### src/rtl/shifter_iter.sv
// shifter_iter: multi-cycle 16-bit shift/rotate unit.
//
// The shift is built from four power-of-two stages (8, 4, 2, 1), one per clock.
// An accepted operation always spends exactly four cycles in RUN, even when cnt is 0.
// An invalid op skips RUN and goes straight to DONE with err set.
//
// Ports:
//   clk    - system clock, rising edge
//   rst_n  - asynchronous active-low reset
//   start  - request; accepted on a rising edge when not busy
//   in     - 16-bit operand, captured on acceptance
//   op     - 000 rol, 001 ror, 010 sll, 011 sra, 100 srl; 101-111 invalid
//   cnt    - shift amount 0-15, captured on acceptance
//   busy   - high while the shift is running
//   done   - one-cycle pulse when out/err become valid
//   err    - set with done for an invalid op; held until the next acceptance
//   out    - result register; held until the next done
module shifter_iter (
    input  logic        clk,
    input  logic        rst_n,
    input  logic        start,
    input  logic [15:0] in,
    input  logic [2:0]  op,
    input  logic [3:0]  cnt,
    output logic        busy,
    output logic        done,
    output logic        err,
    output logic [15:0] out
);

    localparam logic [2:0] OpRol = 3'b000;
    localparam logic [2:0] OpRor = 3'b001;
    localparam logic [2:0] OpSll = 3'b010;
    localparam logic [2:0] OpSra = 3'b011;
    localparam logic [2:0] OpSrl = 3'b100;

    typedef enum logic [1:0] {StIdle, StRun, StDone} state_e;

    state_e      state_q, state_d;
    logic [1:0]  step_q, step_d;
    logic [15:0] work_q, work_d;
    logic [2:0]  op_q, op_d;
    logic [3:0]  cnt_q, cnt_d;
    logic [15:0] out_q, out_d;
    logic        err_q, err_d;

    logic [4:0]  amt;
    logic [15:0] staged;
    logic [15:0] next_work;

    // One stage of the shifter; k is always 1, 2, 4 or 8 here.
    function automatic logic [15:0] stage(input logic [15:0] w, input logic [2:0] o,
                                          input logic [4:0] k);
        logic [15:0] r;
        r = w;
        case (o)
            OpRol:   r = (w << k) | (w >> (5'd16 - k));
            OpRor:   r = (w >> k) | (w << (5'd16 - k));
            OpSll:   r = w << k;
            OpSra:   r = 16'($signed(w) >>> k);
            OpSrl:   r = w >> k;
            default: r = w;
        endcase
        return r;
    endfunction

    // step 3 -> 8, step 2 -> 4, step 1 -> 2, step 0 -> 1
    assign amt       = 5'd1 << step_q;
    assign staged    = stage(work_q, op_q, amt);
    assign next_work = cnt_q[step_q] ? staged : work_q;

    always_comb begin
        state_d = state_q;
        step_d  = step_q;
        work_d  = work_q;
        op_d    = op_q;
        cnt_d   = cnt_q;
        out_d   = out_q;
        err_d   = err_q;

        case (state_q)
            StIdle, StDone: begin
                if (start) begin
                    work_d = in;
                    op_d   = op;
                    cnt_d  = cnt;
                    err_d  = 1'b0;
                    if (op <= OpSrl) begin
                        state_d = StRun;
                        step_d  = 2'd3;
                    end else begin
                        // Invalid op: pass the operand through and flag it.
                        state_d = StDone;
                        out_d   = in;
                        err_d   = 1'b1;
                    end
                end else begin
                    state_d = StIdle;
                end
            end
            StRun: begin
                work_d = next_work;
                if (step_q == 2'd0) begin
                    out_d   = next_work;
                    err_d   = 1'b0;
                    state_d = StDone;
                end else begin
                    step_d = step_q - 2'd1;
                end
            end
            default: state_d = StIdle;
        endcase
    end

    always_ff @(posedge clk or negedge rst_n) begin
        if (!rst_n) begin
            state_q <= StIdle;
            step_q  <= 2'd0;
            work_q  <= 16'h0000;
            op_q    <= 3'b000;
            cnt_q   <= 4'd0;
            out_q   <= 16'h0000;
            err_q   <= 1'b0;
        end else begin
            state_q <= state_d;
            step_q  <= step_d;
            work_q  <= work_d;
            op_q    <= op_d;
            cnt_q   <= cnt_d;
            out_q   <= out_d;
            err_q   <= err_d;
        end
    end

    assign busy = (state_q == StRun);
    assign done = (state_q == StDone);
    assign err  = err_q;
    assign out  = out_q;

endmodule
### config.mk
export PLATFORM = ihp-sg13g2
export DESIGN_NAME = shifter_iter
export DESIGN_NICKNAME = d
export VERILOG_FILES = /design/src/rtl/shifter_iter.sv
export SDC_FILE = /design/constraint.sdc
export NUM_CORES = 1
export LEC_CHECK = 0
export BUFFER_PORTS_ARGS = -buffer_cell sg13g2_buf_2
export CORE_MARGIN = 20
export CORE_UTILIZATION = 60
export CTS_CLUSTER_SIZE = 4
export DETAILED_ROUTE_END_ITERATION = 8
export HOLD_SLACK_MARGIN = 0.02
export PLACE_DENSITY = 0.82
export REMOVE_ABC_BUFFERS = 1
export SKIP_CTS_REPAIR_TIMING = 1
export SYNTH_ARGS = -nofsm -noshare
export SYNTH_HDL_FRONTEND = slang
export SYNTH_SLANG_ARGS = --single-unit
### constraint.sdc
create_clock -name clk -period 1.6 [get_ports clk]
set_clock_uncertainty 0.05 [all_clocks]
set_input_delay 0.32 -clock clk [delete_from_list [all_inputs] [get_ports clk]]
set_output_delay 0.32 -clock clk [all_outputs]
set_load 0.005 [all_outputs]
### ihp-sg13g2_excerpts/config.mk
# From ihp-sg13g2/config.mk (excerpt)
# The design's config.mk overrides what is set with ?=.
export DONT_USE_CELLS += \
sg13g2_lgcp_1 \
sg13g2_sighold \
sg13g2_slgcp_1 \
sg13g2_dfrbp_2
export MIN_ROUTING_LAYER    ?= Metal2
export MAX_ROUTING_LAYER    ?= Metal5
### ihp-sg13g2_excerpts/tech.lef
# From ihp-sg13g2/lef/sg13g2_tech.lef (excerpt)
LAYER Metal2
  TYPE ROUTING ;
  DIRECTION VERTICAL ;
  PITCH 0.48 ;
  WIDTH 0.20 ;
END Metal2
LAYER Metal3
  TYPE ROUTING ;
  DIRECTION HORIZONTAL ;
  PITCH 0.42 ;
  WIDTH 0.20 ;
END Metal3
LAYER Metal4
  TYPE ROUTING ;
  DIRECTION VERTICAL ;
  PITCH 0.48 ;
  WIDTH 0.20 ;
END Metal4
LAYER Metal5
  TYPE ROUTING ;
  DIRECTION HORIZONTAL ;
  PITCH 0.42 ;
  WIDTH 0.20 ;
END Metal5
# From ihp-sg13g2/lef/sg13g2_stdcell.lef (excerpt)
SITE CoreSite
  CLASS CORE ;
  SIZE 0.48 BY 3.78 ;
END CoreSite
### ihp-sg13g2_excerpts/setRC.tcl
# From ihp-sg13g2/setRC.tcl (excerpt)
# Resistance in kohm and capacitance in pF, per um of wire. Final timing uses extracted values instead.
set_layer_rc -layer Metal2 -resistance 2.53519E-03 -capacitance 1.69121E-04
set_layer_rc -layer Metal3 -resistance 1.54329E-03 -capacitance 1.82832E-04
set_layer_rc -layer Metal4 -resistance 6.31424E-04 -capacitance 1.66454E-04
set_layer_rc -layer Metal5 -resistance 6.84051E-04 -capacitance 8.57431E-05
set_wire_rc -signal -resistance 2.07259E-03 -capacitance 1.73072E-04
set_wire_rc -clock -resistance 2.48603E-03 -capacitance 1.44812E-04
### ihp-sg13g2_excerpts/cells.lib
/* Excerpt of the cell library that the flow read, with its values unchanged. It holds, for a
   selection of cell families, the type with the most instances after synthesis (run 1). Some cells
   of the worst setup path after layout (run 1) are included. Delay tables are given for some arcs
   of that path, cut to the rows and columns near its slews and loads. Where several tables fit an
   arc's edges, the slowest sets its delay; tables that set no delay on this path are left out.
   Further tables are examples, with their first few index points only. Everything else is left out.
   */
/* ihp-sg13g2/lib/sg13g2_stdcell_typ_1p20V_25C.lib */
library (sg13g2_stdcell_typ_1p20V_25C) {
  delay_model : table_lookup;
  capacitive_load_unit (1,pf);
  leakage_power_unit : "1pW";
  time_unit : "1ns";
  voltage_unit : "1V";
  nom_temperature : 25;
  nom_voltage : 1.2;
  operating_conditions (sg13g2_stdcell_typ_1p20V_25C) {
    process : 1;
    temperature : 25;
    voltage : 1.2;
  }
  power_lut_template (POWER_7x7ds1) {
    variable_1 : input_transition_time;
    variable_2 : total_output_net_capacitance;
  }
  lu_table_template (TIMING_DELAY_7x7ds1) {
    variable_1 : input_net_transition;
    variable_2 : total_output_net_capacitance;
  }
  power_lut_template (passive_POWER_7x1ds1) {
    variable_1 : input_transition_time;
  }
  cell (sg13g2_a221oi_1) {
    area : 14.5152;
    pin (Y) {
      direction : "output";
      function : "!((A1*A2)+(B1*B2)+C1)";
      timing () {
        related_pin : "B1";
        timing_sense : negative_unate;
        timing_type : combinational;
        when : "(A1 * !A2 * B2 * !C1)";
        cell_fall (TIMING_DELAY_7x7ds1) {
          index_1 ("0.174, 0.3294");
          index_2 ("0.001, 0.0234");
          values ( \
            "0.0973099, 0.22022", \
            "0.125271, 0.279726" \
          );
        }
      }
    }
    pin (A1) {
      direction : "input";
      capacitance : 0.00296655;
    }
    pin (A2) {
      direction : "input";
      capacitance : 0.00300247;
    }
    pin (B1) {
      direction : "input";
      capacitance : 0.00292453;
    }
    pin (B2) {
      direction : "input";
      capacitance : 0.00302059;
    }
    pin (C1) {
      direction : "input";
      capacitance : 0.0028559;
    }
  }
  cell (sg13g2_and2_1) {
    area : 9.072;
    pin (X) {
      direction : "output";
      function : "(A*B)";
      timing () {
        related_pin : "A";
        timing_sense : positive_unate;
        timing_type : combinational;
        cell_rise (TIMING_DELAY_7x7ds1) {
          index_1 ("0.174, 0.3294");
          index_2 ("0.039, 0.0648");
          values ( \
            "0.234048, 0.305842", \
            "0.266575, 0.337999" \
          );
        }
      }
    }
    pin (A) {
      direction : "input";
      capacitance : 0.00254256;
    }
    pin (B) {
      direction : "input";
      capacitance : 0.00253612;
    }
  }
  cell (sg13g2_buf_1) {
    area : 7.2576;
    pin (X) {
      direction : "output";
      function : "A";
      timing () {
        related_pin : "A";
        timing_sense : positive_unate;
        timing_type : combinational;
        cell_fall (TIMING_DELAY_7x7ds1) {
          index_1 ("0.0966, 0.174");
          index_2 ("0.001, 0.0234, 0.039");
          values ( \
            "0.0854813, 0.142136, 0.177085", \
            "0.105421, 0.163464, 0.198522" \
          );
        }
      }
    }
    pin (A) {
      direction : "input";
      capacitance : 0.00226339;
    }
  }
  cell (sg13g2_dfrbpq_1) {
    area : 48.9888;
    cell_leakage_power : 510.516;
    pin (Q) {
      direction : "output";
      function : "IQ";
      timing () {
        related_pin : "CLK";
        timing_sense : non_unate;
        timing_type : rising_edge;
        cell_fall (TIMING_DELAY_7x7ds1) {
          index_1 ("0.0186, 0.0966");
          index_2 ("0.039, 0.0648");
          values ( \
            "0.243731, 0.300859", \
            "0.281603, 0.338701" \
          );
        }
      }
    }
    pin (CLK) {
      direction : "input";
      capacitance : 0.00276968;
      internal_power () {
        rise_power (passive_POWER_7x1ds1) {
          index_1 ("0.0186, 0.0966, 0.174");
          values ( \
            "0.0110468, 0.0106605, 0.0106869" \
          );
        }
      }
    }
    pin (D) {
      direction : "input";
      capacitance : 0.00141962;
    }
    pin (RESET_B) {
      direction : "input";
      capacitance : 0.00508666;
    }
    ff (IQ,IQN) {
      clear : "RESET_B'";
      clocked_on : "CLK";
      next_state : "D";
    }
  }
  cell (sg13g2_nand2_1) {
    area : 7.2576;
    cell_leakage_power : 81.2456;
    pin (Y) {
      direction : "output";
      function : "!(A*B)";
    }
    pin (A) {
      direction : "input";
      capacitance : 0.00288593;
    }
    pin (B) {
      direction : "input";
      capacitance : 0.00297812;
    }
  }
  cell (sg13g2_nor2_2) {
    area : 10.8864;
    pin (Y) {
      direction : "output";
      function : "!(A+B)";
      timing () {
        related_pin : "B";
        timing_sense : negative_unate;
        timing_type : combinational;
        cell_rise (TIMING_DELAY_7x7ds1) {
          index_1 ("0.0186, 0.0966");
          index_2 ("0.039, 0.0648");
          values ( \
            "0.144975, 0.219761", \
            "0.179925, 0.255235" \
          );
        }
      }
    }
    pin (A) {
      direction : "input";
      capacitance : 0.00580332;
    }
    pin (B) {
      direction : "input";
      capacitance : 0.00560432;
    }
  }
  cell (sg13g2_o21ai_1) {
    area : 9.072;
    cell_leakage_power : 126.64;
    pin (Y) {
      direction : "output";
      function : "!((A1+A2)*B1)";
      timing () {
        related_pin : "B1";
        timing_sense : negative_unate;
        timing_type : combinational;
        when : "(!A1 * A2)";
        cell_rise (TIMING_DELAY_7x7ds1) {
          index_1 ("0.0966, 0.174");
          index_2 ("0.001, 0.0234");
          values ( \
            "0.049992, 0.147256", \
            "0.0625123, 0.18345" \
          );
        }
      }
      internal_power () {
        related_pin : "B1";
        rise_power (POWER_7x7ds1) {
          index_1 ("0.0186, 0.0966, 0.174");
          index_2 ("0.001, 0.0234, 0.039");
          values ( \
            "0.00172614, 0.00224959, 0.00224182", \
            "0.00156982, 0.00200902, 0.00204874", \
            "0.00172095, 0.00186158, 0.00200056" \
          );
        }
      }
    }
    pin (A1) {
      direction : "input";
      capacitance : 0.00337155;
    }
    pin (A2) {
      direction : "input";
      capacitance : 0.0033406;
    }
    pin (B1) {
      direction : "input";
      capacitance : 0.00320963;
    }
  }
}
# Yosys cells after proc, flatten, opt, wreduce, memory -nomap -nowiden
# Cells that the tools add are included.
dict set report classes {
  magnitude_cmp 2
  muxes 22
  add_sub_neg 2
  n_eq_ne 11
  shifts 6
  bitwise 2
  reduce_logical 10
}
# op n
set op_table {}
lappend op_table {{$mux 16} 5}
lappend op_table {{$pmux 16 s5} 1}
lappend op_table {{$pmux 16 s2} 2}
lappend op_table {{$or 16x16->16} 2}
lappend op_table {{$shl 16x5->16} 2}
lappend op_table {{$shr 16x5->16} 2}
lappend op_table {{$sshr 16x5->16} 1}
lappend op_table {{$mux 2} 6}
lappend op_table {{$ne 2x2->1 const B} 4}
lappend op_table {{$pmux 2 s2} 2}
lappend op_table {{$reduce_and 4->1} 2}
lappend op_table {{$eq 3x2->1 const B} 2}
lappend op_table {{$shl 1x2->5 const A} 1}
lappend op_table {{$sub 5x5->5 const A} 1}
lappend op_table {{$logic_not 2->1} 2}
lappend op_table {{$mux 1} 4}
lappend op_table {{$reduce_and 2->1} 2}
lappend op_table {{$eq 3x1->1 const B} 1}
lappend op_table {{$eq 3x3->1 const B} 1}
lappend op_table {{$le 3x3->1 const B} 1}
lappend op_table {{$logic_not 3->1} 1}
lappend op_table {{$lt 2x3->1 const B} 1}
lappend op_table {{$reduce_and 3->1} 1}
lappend op_table {{$bmux 1 s2} 1}
lappend op_table {{7 further kinds} 7}
dict set report totals {
  register_bits 44
  out_inout_bits 19
  inputBits 26
  elab_cells 62
}

# Logic depth before layout (Yosys ltp)
# Gate-level depths: netlist (run 1).
dict set report logic_depth {
  ltp_word 8
  depth_mapped 9
  mapped_depth_nobuf 7
}

# Least setup slack after synthesis (run 1)
# OpenSTA, ideal clock, no wires.
dict set report synth_path {
  path_type {input port to flip-flop}
  startpoint {input start}
  endpoint {register out_q[6], in the netlist out[6]}
  arrival_time_ns 1.007
  path_buffers 3
  cell_stages 8
  slack_ns 0.419
  required_ns 1.425
  setup_ns 0.125
  cell_sequence {nand2b_1 > buf_2 > or2_1 > buf_2 > buf_2 > and3_1 > a221oi_1 > o21ai_1}
}
dict set report synth_via {
  elab_chain_cells 2
}
# element line
set synth_lines {}
lappend synth_lines {{start, declared} 21} ;# input logic start,
lappend synth_lines {{$ne 2x2->1 (no line)} n/a}
lappend synth_lines {{$reduce_and 4->1 (no line)} n/a}
lappend synth_lines {{end signal, assigned} 130} ;# out_q <= out_d;
lappend synth_lines {{end, declared} 44} ;# logic [15:0] out_q, out_d;
# Every way passes these cells.
# A chain may end at the register's enable or synchronous reset.

# Worst setup path after layout (run 1)
dict set report layout_path {
  startpoint {register step_q[1]}
  endpoint {register out_q[3], in the netlist out[3]}
}
dict set report layout_via {
  elab_chain_cells 8
  elab_cells_between_ends 18
  cone_classes {1 x add/sub; 1 x eq/ne; 6 x shift; 6 x mux; 2 x bitwise; 2 x reduce/logical}
}
# element line
set layout_lines {}
lappend layout_lines {{start, declared} 40} ;# logic [1:0] step_q, step_d;
lappend layout_lines {{start signal, assigned} 126} ;# step_q <= step_d;
lappend layout_lines {{$shl 1x2->5} 68} ;# assign amt = 5'd1 << step_q;
lappend layout_lines {{$sub 5x5->5} {57, 58}}
lappend layout_lines {{$shl 16x5->16 / $shr 16x5->16 (equally long branches)} {58, 57}}
lappend layout_lines {{$or 16x16->16, on equally long branches} {58, 57}}
lappend layout_lines {{$pmux 16 s5} 56} ;# case (o)
lappend layout_lines {{$mux 16} 70} ;# assign next_work = cnt_q[step_q] ? staged : work_q;
lappend layout_lines {{$mux 16} 103} ;# if (step_q == 2'd0) begin
lappend layout_lines {{$pmux 16 s2} 81} ;# case (state_q)
# Several ways; a longest one is shown, not always the timed one. The select of a mux whose other input is x is not followed.

# Use of the excerpt's cells after synthesis (run 1)
# cell_type n total_area_um2
set synth_cell_usage {}
lappend synth_cell_usage {o21ai_1 46 417.3}
lappend synth_cell_usage {dfrbpq_1 44 2155.5}
lappend synth_cell_usage {nand2_1 42 304.8}
lappend synth_cell_usage {a221oi_1 24 348.4}
lappend synth_cell_usage {buf_1 20 145.2}
lappend synth_cell_usage {and2_1 19 172.4}
lappend synth_cell_usage {nor2_2 5 54.4}
lappend synth_cell_usage {{other types (26)} 266 2998.7}
lappend synth_cell_usage {{all cells} 466 6596.6}

# Worst setup path after layout (run 1), arc by arc
# Loads are pin plus wire capacitance. Wire resistance can move a delay away from a plain table lookup.
dict set report layout_path_start {
  path_type {flip-flop to flip-flop}
  launch_clock_arrival_ns 0.2387
}
# cell_type arc edge_in_out wire_delay_in_ns in_slew_ns load_cap_pF arc_delay_ns t_out_ns
set layout_path_arcs {}
lappend layout_path_arcs {dfrbpq_1 CLK->Q rise->fall 0.0000 0.0529 0.0399 0.2621 0.5008}
lappend layout_path_arcs {buf_1 A->X fall->fall 0.0004 0.1270 0.0165 0.1326 0.6337}
lappend layout_path_arcs {nor2_2 B->Y fall->rise 0.0004 0.0612 0.0444 0.1792 0.8132}
lappend layout_path_arcs {and2_1 B->X rise->rise 0.0006 0.1958 0.0541 0.2835 1.0974}
lappend layout_path_arcs {and2_1 A->X rise->rise 0.0004 0.2255 0.0437 0.2575 1.3552}
lappend layout_path_arcs {a221oi_1 B1->Y rise->fall 0.0005 0.1845 0.0057 0.1257 1.4814}
lappend layout_path_arcs {o21ai_1 B1->Y fall->rise 0.0000 0.0988 0.0056 0.0703 1.5517}
dict set report layout_capture {
  arrival_time_ns 1.5518
  required_ns 1.6468
  slack_ns 0.0950
}

==> run summary, run 1 <==
• 0.1 ns — FF-to-FF setup slack
• 9 — number of buffers inserted during clock tree synthesis
• 7.412 — routed vias/inst
• 4.140 mW — Int Power
• 1 — count of yosys warnings during synthesis
• 0 — Well-Tap Cells
• 32.68% — top-area cell type share of the netlist area
• 44 — flip-flop and latch count after synthesis
• out[3]$_DFFE_PN0P_ — endpoint of the worst register-to-register path
• flip-flop — kind of capture point of the worst setup path
• 4 — iteration count of the initial detailed-routing pass
• 0 — number of antenna violations at the first check in global routing
• 6.8% — clock power share
• 7630 um — routed length on Metal2
• 0 — Setup-failing EPs final
• 144.9 um — horizontal die dimension
• 56 x buf_1, 49 x buf_2, 46 x o21ai_1 — top library cells by usage in the layout, fill and taps aside
• 1.55 ns — Data arrival, critical path
• simple AND/OR/NAND/NOR gates — cell family with the largest share of critical-path delay
• 32.68% — share of synthesized area occupied by flip-flops and latches
• 27 — placement row count
• 6 — reg2reg path depth
• 10.94 mV — worst IR drop on VDD
• 1620 um — amount of wire on Metal4 after detailed routing
• 257.3 nW — Leak
• 10680 um2 — Core Footprint
• 8.718% — synthesis-to-finish area growth
• 0.2788 ns — slew of the pin with the lowest slew margin
• 0 — number of antenna-violating nets in the routed design
• 8 — largest driver fanout on the critical path
• buf_1 — leading cell type in the layout, fill and taps excluded
• buf_4 — Root Driver
• 0 — final max-slew violation count
• no — RSZ-0062 raised after global routing
• 0 — drc violations
• 0 — final count of hold timing violations
• 3 — CTS H-tree depth
• 0.24 ns — clock latency at the later pin of the worst-skew pair
• in -> reg — classification of the worst-slack hold path
• 3 — Worst Hold Depth
• 144.9 um — die extent in y
• 992.2 nW/um2 — Pwr Density
• op[2] — worst min-delay path startpoint
• 9 — pin count of the biggest net entering global routing
• 20980 um2 — Die Area
• op_q[2]$_DFFE_PN0P_ — worst hold path endpoint
• 88.88% — slew margin rel.
• flip-flop — launching element type of the critical path
• and2_1 — Critical-path top delay cell
• dfrbpq_1 — Yosys top cell by area
• 44 — number of buffers added on ports
• 0 — number of max-fanout violations in the final report
• 33 — unique cell type count in the Yosys netlist
• 30.45 um — WL/cell
• 563 — final net count
• 16410 um — total routed wirelength
• 2 — clk buf depth
• 14.16 um2 — average cell area after synthesis
• 41.82% — switching power as a share of total power
• 13110 um — final HPWL from detailed placement
• 3838 — number of global-route vias before repair
• 25570 um — first-pass GRT wire length
• 6597 um2 — Netlist Area Pre-Place
• step_q[1]$_DFFE_PN0P_ — launch point of the worst reg-to-reg path
• 0.05 ns — clock edge transition at the registers on the reported setup and hold paths
• 61.77% — initial core utilization
• 1.65 ns — Crit path required time
• built — CTS tree
• 10.58% — overall fraction of global-route tracks in use
• 55.8% — combinational share of power
• 335 — drt first-iter violations
• buf_1 -> nor2_2 -> and2_1 -> and2_1 -> a221oi_1 -> o21ai_1 — series of cell instances along the critical path
• 0 — Antenna Cells
• completed — run status
• 7088 um — length of routed Metal3 wiring
• dfrbpq_1 33%, mux2_1 7.2%, o21ai_1 6.3%, a221oi_1 5.3%, nand2_1 4.6% — dominant cells by area after synthesis
• 664.5 MHz — FMAX
• 1 — number of buffers and inverters on the critical path
• 466 — cell count after synthesis
• 0 — final global-route overflow total
• reg -> reg — startpoint-to-endpoint class of the critical path
• and2_1 — CP most frequent cell
• 0.5700 — routability-driven placement congestion ratio
• 0 — Max Cap Violations
• 556 — total of fill cells in the finished design
• 0 ns — setup TNS after final layout
• 45 — I/O pins
• 14.66% — share of final-layout standard cells stronger than drive strength 1
• 37.3% — sequential cell fraction of total power
• 2.976 mW — net switching power figure
• 0.2000 ns — final worst hold slack
• 94.06% — final critical-path share of the clock period
• 3995 — number of vias after detailed routing
• 0.28 ns — crit-path max cell delay
• 1.505 ns — final period demand of the worst path
• 44 — CTS Sinks
stage by stage:
stage | area (um2) | std cells | power [mW] | util [%] | setup WS (ns)
detailed placement | 7016 | 526 | 6.503 | 65.70 | 0.09049
floorplan | 6009 | 414 | 5.015 | - | -0.2707
finish | 7172 | 539 | 7.117 | 67.16 | 0.09504
CTS | 7169 | 539 | 7.002 | 67.13 | 0.1023
global route | 7172 | 539 | 7.499 | 67.16 | 0.01677
global placement | 7016 | 526 | 6.387 | 65.70 | 0.1286
how the worst max path moves through the flow:
| stage | startpoint | to | slack (ns) | cells after the start |
|---|---|---|---|---|
| 6_report | step_q[1]$_DFFE_PN0P_ | out[3]$_DFFE_PN0P_ | 0.1 | 6 |
| 3_5_place_dp | op[1] | out[1]$_DFFE_PN0P_ | 0.09 | 7 |
| 5_1_grt | step_q[1]$_DFFE_PN0P_ | out[1]$_DFFE_PN0P_ | 0.02 | 6 |
| 4_1_cts | step_q[1]$_DFFE_PN0P_ | out[3]$_DFFE_PN0P_ | 0.10 | 7 |
| 3_3_place_gp | op[1] | out[4]$_DFFE_PN0P_ | 0.13 | 7 |
| 2_1_floorplan | step_q[1]$_DFFE_PN0P_ | out[1]$_DFFE_PN0P_ | -0.27 | 5 |
synth_stat cells (all sizes together):
library cell  count
dfrbpq           44
nand3            31
a21o              9
a221oi           24
nor4              3
nand2b           14
or2               6
o21ai            46
nor3             23
a21oi            31
and3             13
and4              2
nand3b            5
and2             19
buf              52
a22oi            14
nor2             21
nand2            46
mux2             26
nor2b            11
inv              18
nand4             4
mux4              4
per-layer routing:
layer   GRT usage, %  share of wire [%]  up-vias
Metal4        0.9440                9.9       17
Metal3         16.36                 43      296
Metal2         26.34                 46     1827
Metal5             0               0.43        -
Metal1             -                  -     1855
power by group through the flow:
| stage | sequential [mW] | combinational [mW] | clock (mW) |
|---|---|---|---|
| 2_1_floorplan | 2.71 | 2.31 | 0 |
| 6_report | 2.66 | 3.97 | 0.487 |
| 3_3_place_gp | 2.65 | 3.74 | 0 |
| 4_1_cts | 2.64 | 3.87 | 0.491 |
| 3_5_place_dp | 2.66 | 3.84 | 0 |
| 5_1_grt | 2.70 | 4.26 | 0.537 |
state kept, by name (all words and copies together), names as in the netlist:
signal / cells
cnt_q: 4
err: 1
op_q: 3
out: 16
state_q: 2
step_q: 2
work_q: 16
logic make-up after synthesis:
family | Yosys count | synth area share [%]
muxes | 30 | 9.462
AOI/OAI and AO/OA | 124 | 19.99
buffers and inverters | 70 | 10.48
DFF | 44 | 32.68
and+or+nand+nor | 198 | 27.39
worst min-delay path, delay by kind of cell:
kind	cells	cell delay, ns
buffers and inverters	1	0.06
AOI/OAI and AO/OA	1	0.04
and+or+nand+nor	1	0.03
area by class of cell:
| class | instances | area (um2) | share of cell area, % |
|---|---|---|---|
| inverters | 18 | 103.4 | 1.442 |
| clock buffers | 9 | 130.6 | 1.821 |
| repair buffers | 112 | 1007 | 14.04 |
| clock inverters | 4 | 21.77 | 0.3036 |
| multi-input cells | 352 | 3754 | 52.34 |
| flip-flops and latches | 44 | 2156 | 30.05 |
Note: power is estimated with default switching activity, not from simulation.
==> inputs of run 2 (changes only) <==
==> constraint.sdc (replaced) <==
create_clock -name clk -period 1.53 [get_ports clk]
set_clock_uncertainty 0.05 [all_clocks]
set_input_delay 0.306 -clock clk [delete_from_list [all_inputs] [get_ports clk]]
set_output_delay 0.306 -clock clk [all_outputs]
set_load 0.005 [all_outputs]
==> run 2 against run 1 <==
Cell area fell by 0.13%. Fmax increased by 3.7%. Non-clock buffer count increased by 3. Critical path type unchanged.
==> run summary, run 2 (same netlist as run 1, synthesis figures left out) <==
• completed — run status
• 14.94% — share of final-layout standard cells stronger than drive strength 1, +0.29 points
• out[8]$_DFFE_PN0P_ — endpoint of the worst register-to-register path
• 61.77% — initial core utilization, unchanged
• 568 — total of fill cells in the finished design, +2.2%
• step_q[1]$_DFFE_PN0P_ — launch point of the worst reg-to-reg path
• 10680 um2 — Core Footprint, unchanged
• 20980 um2 — Die Area, unchanged
• 0.08 ns — FF-to-FF setup slack, -0.02 ns
• 4017 — number of vias after detailed routing, +0.55%
• 0 — Max Cap Violations, unchanged
• step_q[1]$_DFFE_PN0P_ — crit path launch
• 9 — pin count of the biggest net entering global routing, unchanged
• 4 — iteration count of the initial detailed-routing pass, unchanged
• 144.9 um — die extent in y, unchanged
• 94.82% — final critical-path share of the clock period, +0.76 points
• 0 — final global-route overflow total, unchanged
• 254.9 nW — Leak, -0.91%
• 3 — CTS H-tree depth, unchanged
• 144.9 um — horizontal die dimension, unchanged
• buf_1 — leading cell type in the layout, fill and taps excluded
• 10.61% — overall fraction of global-route tracks in use, +0.028 points
• 30.73 um — WL/cell, +0.95%
• 566 — final net count, +0.53%
• in -> reg — classification of the worst-slack hold path
• 0 — Well-Tap Cells, unchanged
• out[8]$_DFFE_PN0P_ — destination of the critical timing path
• 0 — Antenna Cells, unchanged
• 0 — Setup-failing EPs final, unchanged
• flip-flop — launching element type of the critical path
• 1.451 ns — final period demand of the worst path, -0.05423 ns
• 27 — placement row count, unchanged
• 44 — CTS Sinks, unchanged
• 0 — final count of hold timing violations, unchanged
• flip-flop — kind of capture point of the worst setup path
• reg -> reg — startpoint-to-endpoint class of the critical path
• 3740 — number of global-route vias before repair, -2.6%
• 0.24 ns — clock latency at the later pin of the worst-skew pair, about the same
• 0.07927 ns — final worst-path setup slack, -0.01577 ns
• 1038 nW/um2 — Pwr Density, +4.6%
• 8.581% — synthesis-to-finish area growth
• no — RSZ-0062 raised after global routing
• 13210 um — final HPWL from detailed placement, +0.82%
• 61 x buf_1, 51 x buf_2, 46 x o21ai_1 — top library cells by usage in the layout, fill and taps aside
• 16660 um — total routed wirelength, +1.5%
• 355 — drt first-iter violations, +6.0%
• 0 — drc violations, unchanged
• 8 — largest driver fanout on the critical path, unchanged
• buf_1 -> nor2_2 -> and2_1 -> and2_2 -> a221oi_1 -> o21ai_1 — series of cell instances along the critical path
• 0 — final max-slew violation count, unchanged
• 689.3 MHz — FMAX, +3.7%
• and2_1 — Critical-path top delay cell
• 0.5500 — routability-driven placement congestion ratio, -3.5%
• 0 — number of antenna-violating nets in the routed design, unchanged
• 45 — I/O pins, unchanged
• 44 — number of buffers added on ports, unchanged
• 89.60% — slew margin rel., +0.72 points
• 9 — number of buffers inserted during clock tree synthesis, unchanged
• 1.58 ns — Crit path required time, -0.07 ns
• buf_4 — Root Driver
• 7.411 — routed vias/inst, about the same
• 0.1963 ns — final worst hold slack, -0.003725 ns
• 0 — number of max-fanout violations in the final report, unchanged
• 0.27 ns — crit-path max cell delay, about the same
• 16.21 mV — worst IR drop on VDD, +48%
• 0.06 ns — clock edge transition at the registers on the reported setup and hold paths, about the same
• op[2] — worst min-delay path startpoint
• 0.07167 ns — Post-Place Setup Slack, -0.01882 ns
• 25640 um — first-pass GRT wire length, +0.25%
• 1.50 ns — Data arrival, critical path, -0.05 ns
• 6 — reg2reg path depth, unchanged
• 2 — clk buf depth, unchanged
• 0.2608 ns — slew of the pin with the lowest slew margin, -0.01805 ns
• 0 — number of antenna violations at the first check in global routing, unchanged
• built — CTS tree
-- run 2: cell count changes in the layout (fill, tap and decap cells not counted), sizes merged --
cell and change:
buf +3
-- run 2: worst max-delay path: cells and delay by family, from the launching register on --
kind | cells | cell delay (ns)
buffers and inverters | 1 | 0.17
AO/OA/AOI/OAI | 2 | 0.19
flip-flops | 1 | 0.22
AND/OR/NAND/NOR | 3 | 0.67
-- run 2: metrics by stage --
stage | setup TNS, ns | cell area (um2) | util [%] | total power, mW | cells
3_3_place_gp | 0 | 6982 | 65.38 | 6.635 | 529
2_1_floorplan | -8.238 | 6009 | - | 5.245 | 414
3_5_place_dp | 0 | 6982 | 65.38 | 6.760 | 529
5_1_grt | 0 | 7163 | 67.07 | 7.811 | 542
6_report | 0 | 7163 | 67.07 | 7.433 | 542
4_1_cts | 0 | 7134 | 66.80 | 7.269 | 542
-- run 2: power by group --
part	switching [mW]	internal (mW)	total, mW
sequential	0.443	2.33	2.77
combinational	2.42	1.74	4.16
clock	0.279	0.224	0.503
-- run 2: cell type report --
type                            count  area [um2]  share of cell area (%)
Multi-Input combinational cell    352        3776                   52.71
Inverter                           18       103.4                   1.444
Clock inverter                      4       21.77                  0.3040
Sequential cell                    44        2156                   30.09
Timing Repair Buffer              115       976.1                   13.63
Clock buffer                        9       130.6                   1.824
-- run 2: per-layer routing --
layer	vias up	wire, um	track usage (%)
Metal2	1823	7538	25.99
Metal5	-	192	0.2524
Metal3	317	7114	16.49
Metal4	21	1812	0.9221
Metal1	1856	-	-
-- run 2: worst min path at each step --
stage	slack, ns	cells past startpoint	endpoint
2_1_floorplan	0.22	2	out[11]$_DFFE_PN0P_
3_3_place_gp	0.23	2	out[2]$_DFFE_PN0P_
3_5_place_dp	0.24	2	out[11]$_DFFE_PN0P_
4_1_cts	0.19	3	op_q[2]$_DFFE_PN0P_
5_1_grt	0.18	3	op_q[2]$_DFFE_PN0P_
6_report	0.20	3	op_q[2]$_DFFE_PN0P_
